[src/rtl/mips_memory_access_controller_pkg.sv]
// rtl/mips_memory_access_controller_pkg.sv - shared encodings and helpers for the MEM-stage access controller
package mips_memory_access_controller_pkg;

    localparam logic [1:0] SIZE_BYTE = 2'd0;
    localparam logic [1:0] SIZE_HALF = 2'd1;
    localparam logic [1:0] SIZE_WORD = 2'd2;

    typedef enum logic [1:0] {
        ST_IDLE   = 2'd0,
        ST_ACCESS = 2'd1,
        ST_DONE   = 2'd2
    } state_e;

    localparam logic [3:0] BE_BYTE0   = 4'b0001;
    localparam logic [3:0] BE_HALF_LO = 4'b0011;
    localparam logic [3:0] BE_HALF_HI = 4'b1100;
    localparam logic [3:0] BE_WORD    = 4'b1111;

    // Reserved size 3 behaves as a word, so it shares the word alignment rule.
    function automatic logic is_misaligned(input logic [1:0] sz, input logic [1:0] offset);
        return ((sz == SIZE_HALF) && offset[0]) ||
               ((sz[1] == 1'b1) && (offset != 2'b00));
    endfunction

endpackage

[src/rtl/mips_memory_access_lane_format.sv]
// rtl/mips_memory_access_lane_format.sv - byte enables, store lane replication and load extraction
module mips_memory_access_lane_format
    import mips_memory_access_controller_pkg::*;
(
    input  logic [1:0]  size,
    input  logic [1:0]  offset,
    input  logic        sign_extend,
    input  logic [31:0] wdata,
    input  logic [31:0] rdata,
    output logic [3:0]  be,
    output logic [31:0] wdata_lanes,
    output logic [31:0] rdata_ext
);

    logic [7:0]  byte_sel;
    logic [15:0] half_sel;

    always_comb begin
        byte_sel    = rdata[{offset, 3'b000} +: 8];
        half_sel    = offset[1] ? rdata[31:16] : rdata[15:0];
        be          = BE_WORD;
        wdata_lanes = wdata;
        rdata_ext   = rdata;
        case (size)
            SIZE_BYTE: begin
                be          = BE_BYTE0 << offset;
                wdata_lanes = {4{wdata[7:0]}};
                rdata_ext   = {{24{sign_extend & byte_sel[7]}}, byte_sel};
            end
            SIZE_HALF: begin
                be          = offset[1] ? BE_HALF_HI : BE_HALF_LO;
                wdata_lanes = {2{wdata[15:0]}};
                rdata_ext   = {{16{sign_extend & half_sel[15]}}, half_sel};
            end
            default: begin
                be          = BE_WORD;
                wdata_lanes = wdata;
                rdata_ext   = rdata;
            end
        endcase
    end

endmodule

[src/rtl/mips_memory_access_controller.sv]
// rtl/mips_memory_access_controller.sv - MEM-stage data-memory sequencer; MIPS_MEMORY_ACCESS_CONTROLLER_STORE_BUFFER_EN adds a posted store buffer
module mips_memory_access_controller
    import mips_memory_access_controller_pkg::*;
#(
    parameter int ADDR_W  = 32,
    parameter int DATA_W  = 32,
    parameter int TIMEOUT = 255
) (
    input  logic              clock,
    input  logic              resetN,
    input  logic              load,
    input  logic              store,
    input  logic [1:0]        size,
    input  logic              signExtend,
    input  logic [ADDR_W-1:0] address,
    input  logic [DATA_W-1:0] writeData,
    input  logic              advance,
    output logic              stall,
    output logic [DATA_W-1:0] readData,
    output logic              done,
    output logic              misaligned,
    output logic              busError,
    output logic              memReq,
    output logic              memWe,
    output logic [ADDR_W-1:0] memAddr,
    output logic [DATA_W-1:0] memWdata,
    output logic [3:0]        memBe,
    input  logic              memAck,
    input  logic [DATA_W-1:0] memRdata
);

    localparam int CNT_W = (TIMEOUT > 1) ? $clog2(TIMEOUT) : 1;

    state_e           state;
    logic [1:0]       lat_size;
    logic [1:0]       lat_offset;
    logic             lat_sign;
    logic [CNT_W-1:0] count;

    logic        req_valid;
    logic        mis;
    logic        timeout_hit;
    logic        blocked;
    logic        posted;
    logic [1:0]  fmt_size;
    logic [1:0]  fmt_offset;
    logic        fmt_sign;
    logic [3:0]  fmt_be;
    logic [31:0] fmt_wdata;
    logic [31:0] fmt_rdata;

    assign req_valid   = advance & (load | store);
    assign mis         = is_misaligned(size, address[1:0]);
    assign timeout_hit = (TIMEOUT != 0) && (count == CNT_W'(TIMEOUT - 1));

`ifdef MIPS_MEMORY_ACCESS_CONTROLLER_STORE_BUFFER_EN
    // The held memory-port registers are the single buffer entry; an
    // outstanding drain in IDLE means the entry is still occupied.
    assign blocked = memReq;
    assign posted  = store;
`else
    assign blocked = 1'b0;
    assign posted  = 1'b0;
`endif

    // One formatter serves both directions: live inputs when issuing, latched ones on ack.
    assign fmt_size   = (state == ST_IDLE) ? size         : lat_size;
    assign fmt_offset = (state == ST_IDLE) ? address[1:0] : lat_offset;
    assign fmt_sign   = (state == ST_IDLE) ? signExtend   : lat_sign;

    mips_memory_access_lane_format u_lane_format (
        .size        (fmt_size),
        .offset      (fmt_offset),
        .sign_extend (fmt_sign),
        .wdata       (writeData),
        .rdata       (memRdata),
        .be          (fmt_be),
        .wdata_lanes (fmt_wdata),
        .rdata_ext   (fmt_rdata)
    );

    assign stall = (state == ST_ACCESS) ||
                   ((state == ST_IDLE) && req_valid && !mis && (blocked || !posted));

    always_ff @(posedge clock or negedge resetN) begin
        if (!resetN) begin
            state      <= ST_IDLE;
            readData   <= '0;
            done       <= 1'b0;
            misaligned <= 1'b0;
            busError   <= 1'b0;
            memReq     <= 1'b0;
            memWe      <= 1'b0;
            memAddr    <= '0;
            memWdata   <= '0;
            memBe      <= 4'b0000;
            lat_size   <= SIZE_BYTE;
            lat_offset <= 2'b00;
            lat_sign   <= 1'b0;
            count      <= '0;
        end else begin
            done       <= 1'b0;
            misaligned <= 1'b0;
            busError   <= 1'b0;

            // Port handshake is shared by blocking accesses and background drains.
            if (memReq) begin
                if (memAck) begin
                    memReq <= 1'b0;
                    count  <= '0;
                end else if (timeout_hit) begin
                    memReq   <= 1'b0;
                    busError <= 1'b1;
                    count    <= '0;
                end else begin
                    count <= count + 1'b1;
                end
            end

            case (state)
                ST_IDLE: begin
                    if (req_valid) begin
                        if (mis) begin
                            misaligned <= 1'b1;
                        end else if (!blocked) begin
                            memReq     <= 1'b1;
                            memWe      <= store;
                            memAddr    <= {address[ADDR_W-1:2], 2'b00};
                            memBe      <= fmt_be;
                            memWdata   <= fmt_wdata;
                            lat_size   <= size;
                            lat_offset <= address[1:0];
                            lat_sign   <= signExtend;
                            readData   <= '0;
                            if (posted) begin
                                done <= 1'b1;
                            end else begin
                                state <= ST_ACCESS;
                            end
                        end
                    end
                end
                ST_ACCESS: begin
                    if (memAck) begin
                        readData <= memWe ? '0 : fmt_rdata;
                        done     <= 1'b1;
                        state    <= ST_DONE;
                    end else if (timeout_hit) begin
                        state <= ST_IDLE;
                    end
                end
                ST_DONE: begin
                    readData <= '0;
                    state    <= ST_IDLE;
                end
                default: state <= ST_IDLE;
            endcase
        end
    end

endmodule

[config.mk]
export PLATFORM = asap7
export DESIGN_NAME = mips_memory_access_controller
export DESIGN_NICKNAME = d
export VERILOG_FILES = /design/src/rtl/mips_memory_access_controller_pkg.sv /design/src/rtl/mips_memory_access_lane_format.sv /design/src/rtl/mips_memory_access_controller.sv
export SDC_FILE = /design/constraint.sdc
export NUM_CORES = 1
export LEC_CHECK = 0
export BUFFER_PORTS_ARGS = -buffer_cell BUFx2_ASAP7_75t_R
export CORE_UTILIZATION = 48
export CORNER = WC
export DETAILED_ROUTE_END_ITERATION = 10
export GPL_TIMING_DRIVEN = 1
export HOLD_SLACK_MARGIN = 10.0
export PLACE_DENSITY = 0.84
export SLEW_MARGIN = 20
export SYNTH_ARGS = -nofsm -noshare
export SYNTH_HDL_FRONTEND = slang
export SYNTH_SLANG_ARGS = --single-unit
[constraint.sdc]
# times in ps, capacitances in fF
create_clock -name clock -period 480 [get_ports clock]
set_input_delay 96 -clock clock [delete_from_list [all_inputs] [get_ports clock]]
set_output_delay 96 -clock clock [all_outputs]
set_load 5 [all_outputs]
[asap7_excerpts/config.mk]
# From asap7/config.mk (excerpt)
# The design's config.mk overrides what is set with ?=.
export DONT_USE_CELLS          = *x1p*_ASAP7* *xp*_ASAP7*
export DONT_USE_CELLS          += SDF* ICG*
export IO_PLACER_H             ?= M4
export IO_PLACER_V             ?= M5
export MIN_ROUTING_LAYER       ?= M2
export MIN_CLK_ROUTING_LAYER   ?= M4
export MAX_ROUTING_LAYER       ?= M7
[asap7_excerpts/tech.lef]
# From asap7/lef/asap7_tech_1x_201209.lef (excerpt)
LAYER M1
  TYPE ROUTING ;
  DIRECTION VERTICAL ;
  PITCH 0.036 ;
  WIDTH 0.018 ;
END M1
LAYER M2
  TYPE ROUTING ;
  DIRECTION HORIZONTAL ;
  WIDTH 0.018 ;
  PITCH 0.045 0.036 ;
END M2
LAYER M3
  TYPE ROUTING ;
  DIRECTION VERTICAL ;
  PITCH 0.036 ;
  WIDTH 0.018 ;
END M3
LAYER M4
  TYPE ROUTING ;
  DIRECTION HORIZONTAL ;
  PITCH 0.048 ;
  WIDTH 0.024 ;
END M4
LAYER M5
  TYPE ROUTING ;
  DIRECTION VERTICAL ;
  PITCH 0.048 ;
  WIDTH 0.024 ;
END M5
LAYER M6
  TYPE ROUTING ;
  DIRECTION HORIZONTAL ;
  PITCH 0.064 ;
  WIDTH 0.032 ;
END M6
LAYER M7
  TYPE ROUTING ;
  DIRECTION VERTICAL ;
  PITCH 0.064 ;
  WIDTH 0.032 ;
  TYPE ROUTING ;
  DIRECTION VERTICAL ;
END M7
# From asap7/lef/asap7sc7p5t_28_R_1x_220121a.lef (excerpt)
SITE asap7sc7p5t
  CLASS CORE ;
  SIZE 0.054 BY 0.270 ;
END asap7sc7p5t
[asap7_excerpts/setRC.tcl]
# From asap7/setRC.tcl (excerpt)
# kohm/um and fF/um, for estimates until the routed wires are extracted.
set_layer_rc -layer M2 -resistance 4.62311E-02 -capacitance 1.84542E-01
set_layer_rc -layer M3 -resistance 3.63251E-02 -capacitance 1.53955E-01
set_layer_rc -layer M4 -resistance 2.03083E-02 -capacitance 1.89434E-01
set_layer_rc -layer M5 -resistance 1.93005E-02 -capacitance 1.71593E-01
set_layer_rc -layer M6 -resistance 1.18619E-02 -capacitance 1.76146E-01
set_layer_rc -layer M7 -resistance 1.25311E-02 -capacitance 1.47030E-01
set_wire_rc -signal -resistance 3.23151E-02 -capacitance 1.73323E-01
set_wire_rc -clock -resistance 5.13971E-02 -capacitance 1.44549E-01
[asap7_excerpts/cells.lib]
/* An excerpt, not the whole library; the values are those that the flow read. It holds, for a
   selection of cell families, the type with the most instances after synthesis (run 1). Some cells
   of the worst setup path after layout (run 1) are included. Some of that path's arcs have their
   delay table, with only the index points near the path's slews and loads. Of an arc's conditions,
   only those that set its delay on the path are kept. Further tables are examples, with their first
   few index points only. All files have the units and conditions of the first. Other cells,
   attributes and tables are omitted. */
/* asap7/lib/NLDM/asap7sc7p5t_AO_RVT_SS_nldm_211120.lib.gz */
library (asap7sc7p5t_AO_RVT_SS_nldm_211120) {
  delay_model : table_lookup;
  capacitive_load_unit (1,ff);
  leakage_power_unit : "1pW";
  time_unit : "1ps";
  voltage_unit : "1V";
  input_threshold_pct_fall : 50;
  input_threshold_pct_rise : 50;
  nom_temperature : 100;
  nom_voltage : 0.63;
  output_threshold_pct_fall : 50;
  output_threshold_pct_rise : 50;
  slew_lower_threshold_pct_fall : 10;
  slew_lower_threshold_pct_rise : 10;
  slew_upper_threshold_pct_fall : 90;
  slew_upper_threshold_pct_rise : 90;
  operating_conditions (PVT_0P63V_100C) {
    process : 1;
    temperature : 100;
    voltage : 0.63;
  }
  lu_table_template (delay_template_7x7_x1) {
    variable_1 : input_net_transition;
    variable_2 : total_output_net_capacitance;
  }
  power_lut_template (power_template_7x7_x1) {
    variable_1 : input_transition_time;
    variable_2 : total_output_net_capacitance;
  }
  cell (AO21x1_ASAP7_75t_R) {
    area : 0.08748;
    leakage_power () {
      value : 1595.57;
    }
    pin (Y) {
      direction : output;
      function : "(A1 * A2) + (B)";
      max_capacitance : 46.08;
      timing () {
        related_pin : "B";
        timing_sense : positive_unate;
        timing_type : combinational;
        when : "(!A1 * A2)";
        cell_rise (delay_template_7x7_x1) {
          index_1 ("20, 40");
          index_2 ("0.72, 1.44, 2.88");
          values ( \
            "25.0036, 29.9268, 39.3891", \
            "30.6768, 35.6699, 45.143" \
          );
        }
      }
      internal_power () {
        related_pin : "B";
        when : "(!A1 * !A2)";
        rise_power (power_template_7x7_x1) {
          index_1 ("5, 10");
          index_2 ("0.72, 1.44");
          values ( \
            "0.0825674, 0.085276", \
            "0.0801757, 0.0829891" \
          );
        }
      }
    }
    pin (A1) {
      direction : input;
      capacitance : 0.514506;
    }
    pin (A2) {
      direction : input;
      capacitance : 0.528252;
    }
    pin (B) {
      direction : input;
      capacitance : 0.529141;
    }
  }
}
/* asap7/lib/NLDM/asap7sc7p5t_INVBUF_RVT_SS_nldm_220122.lib.gz */
library (asap7sc7p5t_INVBUF_RVT_SS_nldm_211120) {
  lu_table_template (delay_template_7x7_x1) {
    variable_1 : input_net_transition;
    variable_2 : total_output_net_capacitance;
  }
  cell (BUFx3_ASAP7_75t_R) {
    area : 0.08748;
    pin (Y) {
      direction : output;
      function : "A";
      max_capacitance : 92.16;
      timing () {
        related_pin : "A";
        timing_sense : positive_unate;
        timing_type : combinational;
        cell_rise (delay_template_7x7_x1) {
          index_1 ("20, 40, 80, 160");
          index_2 ("1.44, 2.88, 5.76");
          values ( \
            "27.1431, 30.8771, 37.5719", \
            "33.8486, 37.6256, 44.2903", \
            "43.5504, 47.4832, 54.324", \
            "57.0291, 61.3566, 68.4197" \
          );
        }
      }
    }
    pin (A) {
      direction : input;
      capacitance : 0.587707;
    }
  }
  cell (INVx1_ASAP7_75t_R) {
    area : 0.04374;
    leakage_power () {
      value : 707.158;
    }
    pin (Y) {
      direction : output;
      function : "!A";
      max_capacitance : 46.08;
    }
    pin (A) {
      direction : input;
      capacitance : 0.578766;
    }
  }
}
/* asap7/lib/NLDM/asap7sc7p5t_OA_RVT_SS_nldm_211120.lib.gz */
library (asap7sc7p5t_OA_RVT_SS_nldm_211120) {
  cell (OA21x2_ASAP7_75t_R) {
    area : 0.10206;
    leakage_power () {
      value : 2495.68;
    }
    pin (Y) {
      direction : output;
      function : "(A1 * B) + (A2 * B)";
      max_capacitance : 92.16;
    }
    pin (A1) {
      direction : input;
      capacitance : 0.513005;
    }
    pin (A2) {
      direction : input;
      capacitance : 0.542924;
    }
    pin (B) {
      direction : input;
      capacitance : 0.531608;
    }
  }
}
/* asap7/lib/NLDM/asap7sc7p5t_SEQ_RVT_SS_nldm_220123.lib */
library (asap7sc7p5t_SEQ_RVT_SS_nldm_220123) {
  lu_table_template (delay_template_7x7) {
    variable_1 : input_net_transition;
    variable_2 : total_output_net_capacitance;
  }
  power_lut_template (passive_power_template_7x1) {
    variable_1 : input_transition_time;
  }
  cell (DFFASRHQNx1_ASAP7_75t_R) {
    area : 0.37908;
    leakage_power () {
      value : 4004.39;
    }
    pin (QN) {
      direction : output;
      function : "IQN";
      max_capacitance : 46.08;
      timing () {
        related_pin : "CLK";
        timing_sense : non_unate;
        timing_type : rising_edge;
        cell_rise (delay_template_7x7) {
          index_1 ("20, 40, 80");
          index_2 ("1.44, 2.88");
          values ( \
            "89.1247, 102.605", \
            "96.0466, 109.524", \
            "106.946, 120.426" \
          );
        }
      }
    }
    pin (CLK) {
      direction : input;
      capacitance : 0.433982;
      internal_power () {
        when : "(!D * !RESETN * !SETN * !QN)";
        rise_power (passive_power_template_7x1) {
          index_1 ("5, 10");
          values ( \
            "0.212268, 0.210696" \
          );
        }
      }
    }
    pin (D) {
      direction : input;
      capacitance : 0.527811;
    }
    pin (RESETN) {
      direction : input;
      capacitance : 0.704025;
    }
    pin (SETN) {
      direction : input;
      capacitance : 1.02641;
    }
    ff (IQN,IQNN) {
      clear : "!SETN";
      clocked_on : "CLK";
      next_state : "!D";
      preset : "!RESETN";
    }
  }
}
/* asap7/lib/NLDM/asap7sc7p5t_SIMPLE_RVT_SS_nldm_211120.lib.gz */
library (asap7sc7p5t_SIMPLE_RVT_SS_nldm_211120) {
  lu_table_template (delay_template_7x7_x1) {
    variable_1 : input_net_transition;
    variable_2 : total_output_net_capacitance;
  }
  cell (AND4x2_ASAP7_75t_R) {
    area : 0.11664;
    pin (Y) {
      direction : output;
      function : "(A * B * C * D)";
      max_capacitance : 92.16;
      timing () {
        related_pin : "A";
        timing_sense : positive_unate;
        timing_type : combinational;
        cell_rise (delay_template_7x7_x1) {
          index_1 ("20, 40, 80");
          index_2 ("1.44, 2.88, 5.76");
          values ( \
            "51.4875, 58.9017, 70.9281", \
            "57.2098, 64.5856, 76.6289", \
            "68.5383, 75.9417, 88.0075" \
          );
        }
      }
    }
    pin (A) {
      direction : input;
      capacitance : 0.551918;
    }
    pin (B) {
      direction : input;
      capacitance : 0.510145;
    }
    pin (C) {
      direction : input;
      capacitance : 0.506516;
    }
    pin (D) {
      direction : input;
      capacitance : 0.524189;
    }
  }
}
After elaboration in Yosys (flattened, before gate mapping). Cells that the tools add are included.

Register bits after elaboration: 118. Output and inout port bits: 106. Input port bits: 105.

Bitwise operators: 5. Equality and inequality tests: 9. Shift operators: 2. Muxes and demuxes: 34. Reduce and logical (&&, ||, !) cells: 14. Add/subtract/negate cells: 1.

Operator list (count): 32-bit two-way mux (4); 32-bit one-hot mux with 2 select lines (2); 32-bit one-hot mux with 3 select lines (1); 32-bit by 6-bit indexed part select with 8-bit output (1); 16-bit two-way mux (1); 8-bit two-way mux (2); 1-bit two-way mux (15); 2-bit two-way mux (6); 8-bit by 1-bit adder with 8-bit output, second input constant (1); 8-bit equality test, second input constant (1); 4-bit one-hot mux with 2 select lines (1); 2-bit by 1-bit equality test with 1-bit output, second input constant (3); 2-bit != test, second input constant (3); 3-bit AND reduction (2); 1-bit logical AND (4); 2-bit zero test (2); 4-bit two-way mux (1); 2-bit one-hot mux with 2 select lines (1); 4-bit AND reduction (1); 1-bit by 2-bit << shifter with 4-bit output, first input constant (1); 1-bit AND (3); 3-bit != test, second input constant (1); 3-bit nonzero test (1); 2-bit equality test, second input constant (1); 5 further kinds (6).

Logic depth before layout (Yosys ltp). Gate-level depths: netlist (run 1).

Depth after elaboration: 8. Depth in mapped cells: 10. Mapped depth without buffers: 6.

Modules after synthesis. Synthesis (run 1) repeated with hierarchy kept, for this count alone.

Cell total of the unflattened synthesis: 679. Area, all modules: 93.152 sq um.

By module, submodules not included: mips_memory_access_controller (area each 76.049 sq um, cells each 504, sequential area each 44.731 sq um, instances 1); mips_memory_access_lane_format (area each 17.102 sq um, cells each 175, sequential area each 0.000 sq um, instances 1).

Worst setup path before layout (run 1). Ideal clock, no wire load.

Path kind: reg-to-reg. From: register state[1]. To: register readData[22]. Setup slack: -18.9 ps. Data arrival time: 485.5 ps. Cell stages (with the launch flop): 9. Clock period less this slack: 498.9 ps. Required time: 466.7 ps. Cell sequence: DFFASRHQNx1 > BUFx6f > AOI21x1 > NOR2x2 > AO21x1 > AO22x2 > OA211x2 > BUFx6f > AO221x2.

Cells in the longest elaborated chain, start to end: 8.

Ends and longest elaborated chain: start: declaration (line mips_memory_access_controller.sv:34) `state_e state;`; start signal: assignment (line mips_memory_access_controller.sv:87) `state <= ST_IDLE;`; start signal: assignment (line mips_memory_access_controller.sv:138) `state <= ST_ACCESS;`; start signal: assignment (line mips_memory_access_controller.sv:147) `state <= ST_DONE;`; 2-bit zero test; 2-bit two-way mux (line mips_memory_access_controller.sv:68) `assign fmt_offset = (state == ST_IDLE) ? address[1:0] : lat_offset;`; 32-bit by 6-bit indexed part select with 8-bit output or 16-bit two-way mux (tied branches) (line mips_memory_access_lane_format.sv:19, mips_memory_access_lane_format.sv:20); 1-bit AND (on tied branches) (line mips_memory_access_lane_format.sv:28, mips_memory_access_lane_format.sv:33); 32-bit one-hot mux with 2 select lines (line mips_memory_access_lane_format.sv:24) `case (size)`; 32-bit two-way mux (line mips_memory_access_controller.sv:145) `readData <= memWe ? '0 : fmt_rdata;`; 32-bit two-way mux (line mips_memory_access_controller.sv:144) `if (memAck) begin`; 32-bit one-hot mux with 3 select lines (line mips_memory_access_controller.sv:120) `case (state)`; end signal: assignment (line mips_memory_access_controller.sv:145); end: declaration (line mips_memory_access_controller.sv:19) `output logic [DATA_W-1:0] readData,`.

Parallel ways exist; a longest one is shown, timed or not. The select of a mux whose other input is x is not followed. A chain may end at the register's enable or synchronous reset.

Worst setup path in the final report (run 1).
From: register state[0]. To: output stall.

Cells in the longest elaborated chain, start to end: 4.

Ends and longest elaborated chain: 2-bit zero test (line mips_memory_access_controller.sv:83) `((state == ST_IDLE) && req_valid && !mis && (blocked || !posted));`; 1-bit logical AND (2 in series) (line mips_memory_access_controller.sv:83); 1-bit logical OR * (line mips_memory_access_controller.sv:82) `assign stall = (state == ST_ACCESS) ||`; end: declaration (line mips_memory_access_controller.sv:18) `output logic stall,`.

Mark *: on every way between the ends. The rest lies on a longest branch, timed or not.

Use of the excerpt's cells after synthesis (run 1).
Cells by type: INVx1 (count 126, area 5.511 sq um); DFFASRHQNx1 (count 118, area 44.731 sq um); AO21x1 (count 86, area 7.523 sq um); OA21x2 (count 56, area 5.715 sq um); AND4x2 (count 2, area 0.233 sq um); BUFx3 (count 2, area 0.175 sq um); other types (33) (count 247, area 26.288 sq um); all cells (count 637, area 90.177 sq um).

Cell delays on the worst setup path of the routed design (run 1). Extracted parasitics: loads include the wires, and delays are computed at the effective capacitance, not at the whole load.

Path kind: reg-to-output. Launch clock arrival: 121.9 ps.

Arc by arc: DFFASRHQNx1 (pins CLK -> QN, edges rise -> rise, input wire delay 0.0 ps, input slew 21.4 ps, load 1.60 fF, arc delay 91.1 ps); BUFx3 (pins A -> Y, edges rise -> rise, input wire delay 0.2 ps, input slew 44.0 ps, load 3.23 fF, arc delay 39.3 ps); AND4x2 (pins A -> Y, edges rise -> rise, input wire delay 0.2 ps, input slew 22.5 ps, load 2.44 fF, arc delay 57.3 ps); AO21x1 (pins B -> Y, edges rise -> rise, input wire delay 0.1 ps, input slew 33.6 ps, load 1.27 fF, arc delay 32.6 ps); BUFx3 (pins A -> Y, edges rise -> rise, input wire delay 0.2 ps, input slew 24.9 ps, load 5.43 fF, arc delay 38.0 ps).

Data arrival time: 381.7 ps. Required time: 384.0 ps. Setup slack: 2.3 ps.

==> flow_metrics.env, run 1 <==
export IMPL_drt_pass1_iterations=4
export IMPL_crit_type="reg -> out"
export IMPL_drc=0
export IMPL_rsz0062_at_grt="true"
export IMPL_fin_skew_ps=8.70
export IMPL_gr_total_overflow=0
export IMPL_fillCellCount=966
export IMPL_htreeDepth=4
export IMPL_dp_cells=1049
export IMPL_tightest_slew_ps=205
export IMPL_crit_slowest_cell="DFFASRHQNx1"
export IMPL_synth_area_top_cells="DFFASRHQNx1 50%, AO21x1 8.3%, OA21x2 6.3%"
export IMPL_ir_drop_mv=3.02
export IMPL_die_h_um=15.7
export IMPL_syn_inst=637
export IMPL_synth_area_per_cell_um2=0.142
export IMPL_layout_min_cycle_time_ps=478
export IMPL_core_area_um2=184
export IMPL_cts_made_buffers=17
export IMPL_maxCapViolations=0
export IMPL_layout_drive_gt1_share_pct=46.3
export IMPL_start_util_pct=48.9
export IMPL_m4_usage_pct=4.14
export IMPL_port_buffers=208
export IMPL_cts_root_buf="BUFx4"
export IMPL_total_power_uw=967
export IMPL_dieWidth_um=15.7
export IMPL_m3_usage_pct=21.2
export IMPL_cts_clk_slew_worst_paths_ps=22
export IMPL_whs_ps=17.3
export IMPL_cp_common_cell="BUFx3"
export IMPL_hold_class="in -> reg"
export IMPL_syn_area_um2=90.2
export IMPL_crit_fanout=5
export IMPL_leakagePower_nw=1260
export IMPL_synth_warning_count=1
export IMPL_synth_cell_types=39
export IMPL_dp_hpwl_um=1700
export IMPL_grt_pass1_wl_um=3400
export IMPL_finalHoldViolCount=0
export IMPL_regArea_um2=44.7
export IMPL_yosys_area_top_type="DFFASRHQNx1"
export IMPL_insertion_delay_ps=124
export IMPL_slew_headroom_pct=35.8
export IMPL_synth_top_area_share_pct=49.6
export IMPL_worst_slack_ps=2.28
export IMPL_start_kind="flop"
export IMPL_end_kind="primary output"
export IMPL_postRouteWirelength_um=2210
export IMPL_grt_pass1_vias=6709
export IMPL_grt_max_degree=63
export IMPL_critPathTopFamily="flip-flops"
export IMPL_critical_path_arrival_ps=382
export IMPL_fmax_ghz=2.09
export IMPL_drt_iter0_drc=300
export IMPL_wl_per_cell_um=2.02
export IMPL_setup_viol=0
export IMPL_cts_sinks=118
export IMPL_cpPeakStageDelay_ps=91
export IMPL_cp_required_ps=384
export IMPL_syn_to_final_growth_pct=31.9
export IMPL_antenna_left=0
export IMPL_dieArea_um2=247
export IMPL_cp_num_buf_inv=2
export IMPL_cts_tree="done"
export IMPL_rows=50
export IMPL_cts_buffer_depth=2
export IMPL_final_util_pct=64.5
export IMPL_worstPathCellList="BUFx3 > AND4x2 > AO21x1 > BUFx3"
export IMPL_ys_ff_latch=118
export IMPL_gp_congestion=0.571
export IMPL_grtUsagem2_pct=23.4
export IMPL_grt_usage_pct=10.9
export IMPL_num_vias=7331
export IMPL_ios=211
export IMPL_multi_input_area_um2=35.9
export IMPL_synthArstFlopShare_pct=100
export IMPL_synth_seq_area_share_pct=49.6
export IMPL_synth_ff_type="DFFASRHQNx1"
export IMPL_fin_cells=1097
export IMPL_drv_slew=0
export IMPL_ff2ff_setup_slack_ps=10
export IMPL_nets=1089
export IMPL_via_per_inst=6.68
export IMPL_status="completed"
export IMPL_post_route_period_util_pct=99.5
export IMPL_n_antenna_cell=0
export IMPL_top_usage_layer="M2"
export IMPL_p_per_area_nw_per_um2=8130
export IMPL_pre_cts_slack_ps=3.30
[cells in the final DEF (no fill, tap or decap), types with 5 or more instances in the layout]
master       Yosys  final
AND2x2          44     44
AND3x1          17     17
AO21x1          86     84
AO221x2         21     21
AO222x2          8      8
AO32x1          16     16
AOI21x1         14     14
BUFx10           0     19
BUFx2           37    231
BUFx3            2     15
BUFx6f           4      8
DFFASRHQNx1    118    118
INVx1          126    126
INVx5            0      5
NAND2x1         15     15
NOR2x1           5      5
OA211x2         10     11
OA21x2          56     56
OAI22x1          5      5
OR2x2           22     22
TIEHIx1          1    118
[stage by stage]
stage | TNS (ps) | area [µm²]
6_report | 0 | 119
3_3_place_gp | 0 | 112
2_1_floorplan | -168 | 95.4
5_1_grt | -11.2 | 119
3_5_place_dp | 0 | 112
4_1_cts | -1.01 | 118
[cells in the mapped netlist, types with 2 or more instances]
cell / instances
AO221x1: 3
NOR2x1: 5
OA211x2: 10
AND4x2: 2
OAI21x1: 4
INVx1: 126
AOI21x1: 14
OAI22x1: 5
NAND2x1: 15
AO221x2: 21
OR3x1: 4
BUFx4f: 2
AO21x1: 86
AND2x2: 44
AO32x1: 16
BUFx6f: 4
OR2x2: 22
OA21x2: 56
BUFx3: 2
BUFx2: 37
AO222x2: 8
AND3x1: 17
DFFASRHQNx1: 118
[cell type report]
cell class / count / area share (%)
Clock buffer: 20 / 3.35
Clock inverter: 12 / 0.944
Inverter: 126 / 4.63
Multi-Input combinational cell: 345 / 30.2
Sequential cell: 118 / 37.6
Tap cell: 100 / 2.45
Tie cell: 120 / 4.41
Timing Repair Buffer: 256 / 16.4
[report_power, final]
part / switching (mW) / internal [mW] / leakage [nW]
logic: 0.244 / 0.167 / 894
clock network: 0.103 / 0.146 / 101
registers: 0.0264 / 0.279 / 262
[flip-flops by register name (all words and copies together) (netlist names)]
register,cells
memWdata,32
readData,32
memAddr,30
count,8
memBe,4
lat_offset,2
lat_size,2
state,2
busError,1
done,1
lat_sign,1
memReq,1
memWe,1
misaligned,1
[cells by family (layout without fill, tap and decap cells)]
kind of cell | Yosys count | in the layout | share of synthesized area, %
AO/OA/AOI/OAI | 226 | 227 | 27.4
buffers and inverters | 173 | 414 | 10.7
flip-flops | 118 | 118 | 49.6
AND/OR/NAND/NOR | 117 | 117 | 12.0
other | 2 | 120 | 0.0970
XOR/XNOR | 1 | 1 | 0.178
[repair_timing]
item / 4_1_cts / 5_1_grt
endpoints found under the hold margin: 26 / 2
pin swaps: 3 / 4
cloned: 1 / 0
endpoints found under the setup margin: 17 / 28
setup buffers: 6 / 4
hold buffers: 3 / 2
resized for setup: 5 / 6
[metal layers]
| layer | vias up | wire (µm) |
|---|---|---|
| M7 | - | 0 |
| M1 | 2702 | - |
| M3 | 613 | 1060 |
| M6 | 0 | 0 |
| M5 | 0 | 168 |
| M4 | 179 | 290 |
| M2 | 3837 | 694 |
[path summary, 6_finish.rpt]
| check | cells after the start | start | to |
|---|---|---|---|
| worst max register to register | 9 | state[1] | memWdata[30] |
| worst min register to register | 1 | memWdata[22] | memWdata[22] |
| worst max-delay path | 4 | state[0] | stall |
| worst min-delay path | 2 | memRdata[30] | readData[30] |
| min in group asynchronous | 2 | resetN | memAddr[18] |
| max in group asynchronous | 3 | resetN | readData[5] |
Power figures use the tool's default switching activity.
==> inputs of run 2 (changes only) <==
CAP_MARGIN = 20   (was not set)
CORE_UTILIZATION = 35   (was 48)
PLACE_DENSITY = 0.67   (was 0.84)
==> run 2 against run 1 <==
  * Clock skew is 0.38 ps higher
  * Core utilization is 17 points lower
  * First-iteration DRC count is 24% lower
  * Critical endpoint unchanged
  * Largest cell class unchanged
  * Highest routed layer unchanged
==> flow_metrics.env, run 2 (synthesis results as in run 1) <==
export IMPL_worstPathCellList="BUFx6f > AND4x2 > AO21x1 > BUFx3"
export IMPL_ir_drop_mv=3.49
export IMPL_grt_usage_pct=8.76
export IMPL_finalSetupTns_ps=0
export IMPL_cpPeakStageDelay_ps=94
export IMPL_layout_min_cycle_time_ps=473
export IMPL_maxCapViolations=0
export IMPL_worst_slack_ps=6.51
export IMPL_wl_per_cell_um=2.14
export IMPL_fin_area_um2=121
export IMPL_fillCellCount=1342
export IMPL_total_power_uw=971
export IMPL_drc=0
export IMPL_critical_path_arrival_ps=377
export IMPL_cts_made_buffers=17
export IMPL_cts_buffer_depth=2
export IMPL_post_route_period_util_pct=98.6
export IMPL_slew_headroom_pct=45.0
export IMPL_gp_congestion=0.573
export IMPL_via_per_inst=6.69
export IMPL_dieWidth_um=18.1
export IMPL_antenna_left=0
export IMPL_finalHoldViolCount=0
export IMPL_port_buffers=208
export IMPL_r2r_start="state[0]"
export IMPL_dp_cells=1070
export IMPL_crit_slowest_cell="DFFASRHQNx1"
export IMPL_n_antenna_cell=0
export IMPL_syn_to_final_growth_pct=34.3
export IMPL_pre_cts_slack_ps=3.43
export IMPL_htreeDepth=4
export IMPL_crit_start="state[0]"
export IMPL_drt_pass1_iterations=4
export IMPL_mostFrequentLayoutCell="BUFx2"
export IMPL_rows=59
export IMPL_largestRegisters="memWdata (32), readData (32), memAddr (30)"
export IMPL_gr_total_overflow=0
export IMPL_cts_clk_slew_worst_paths_ps=25
export IMPL_rsz0062_at_grt="true"
export IMPL_drv_slew=0
export IMPL_setup_viol=0
export IMPL_whs_ps=17.3
export IMPL_nets=1096
export IMPL_crit_type="reg -> out"
export IMPL_core_area_um2=255
export IMPL_fin_cells=1122
export IMPL_insertion_delay_ps=125
export IMPL_grt_max_degree=54
export IMPL_final_util_pct=47.6
export IMPL_status="completed"
export IMPL_ios=211
export IMPL_postRouteWirelength_um=2400
export IMPL_critPathTopFamily="flip-flops"
export IMPL_crit_fanout=7
export IMPL_fin_skew_ps=9.08
export IMPL_cts_sinks=118
export IMPL_layout_drive_gt1_share_pct=46.8
export IMPL_drt_iter0_drc=227
export IMPL_tightest_slew_ps=176
export IMPL_p_per_area_nw_per_um2=8020
export IMPL_dieArea_um2=326
export IMPL_leakagePower_nw=1270
export IMPL_start_kind="flop"
export IMPL_die_h_um=18.1
export IMPL_layout_common_cells="237 x BUFx2, 126 x INVx1, 118 x DFFASRHQNx1, 118 x TIEHIx1, 84 x AO21x1"
export IMPL_end_kind="primary output"
export IMPL_dp_hpwl_um=1820
export IMPL_cts_tree="done"
export IMPL_start_util_pct=35.4
export IMPL_fmax_ghz=2.11
export IMPL_grt_pass1_wl_um=3580
export IMPL_num_vias=7507
export IMPL_grt_pass1_vias=6813
export IMPL_cp_required_ps=384
export IMPL_cts_root_buf="BUFx4"
export IMPL_place_area_um2=113
export IMPL_cp_num_buf_inv=2
export IMPL_hold_class="in -> reg"
export IMPL_worstHoldStart="memRdata[30]"
==> run 2: cell count changes in the layout (fill, tap and decap cells not counted), sizes merged <==
cell	before	now
BUF	276	280
CKINVDC	0	5
INV	138	136
==> run 2: timing repair <==
action	CTS	global route
endpoints found under the hold margin	54	8
resized for setup	3	9
endpoints found under the setup margin	17	46
setup buffers	8	1
pin swaps	2	3
cloned	0	1
hold buffers	4	8
==> run 2: metal layers <==
metal	vias up	routed length (µm)	track usage, %
M2	4064	848	19.9
M3	576	1120	16.8
M6	0	0	0
M1	2716	-	-
M7	-	0	0
M5	0	144	3.62
M4	151	285	2.89
==> run 2: cell type report <==
type                    instances  area, µm²  share of cell area, %
repair buffers                263       20.2                   16.7
flip-flops and latches        118       44.7                   36.9
inverters                     126       5.51                   4.55
multi-input cells             345       35.9                   29.6
clock buffers                  17       3.37                   2.78
clock inverters                15       2.74                   2.26
tie cells                     120       5.25                   4.33
well taps                     118       3.44                   2.84
==> run 2: final timing paths <==
kind	to	slack, ps	cells past startpoint
setup / recovery	stall	7	4
hold / removal	readData[30]	17	2
setup reg to reg	readData[26]	12	8
hold reg to reg	memWdata[20]	83	1
max in group asynchronous	memAddr[25]	305	3
min in group asynchronous	busError	18	2
==> run 2: power breakdown <==
group | internal [mW] | switching [mW] | leakage (nW) | total, mW
combinational | 0.167 | 0.245 | 911 | 0.413
sequential | 0.279 | 0.0269 | 262 | 0.306
clock | 0.133 | 0.120 | 98.8 | 0.253
total | 0.578 | 0.392 | 1270 | 0.971
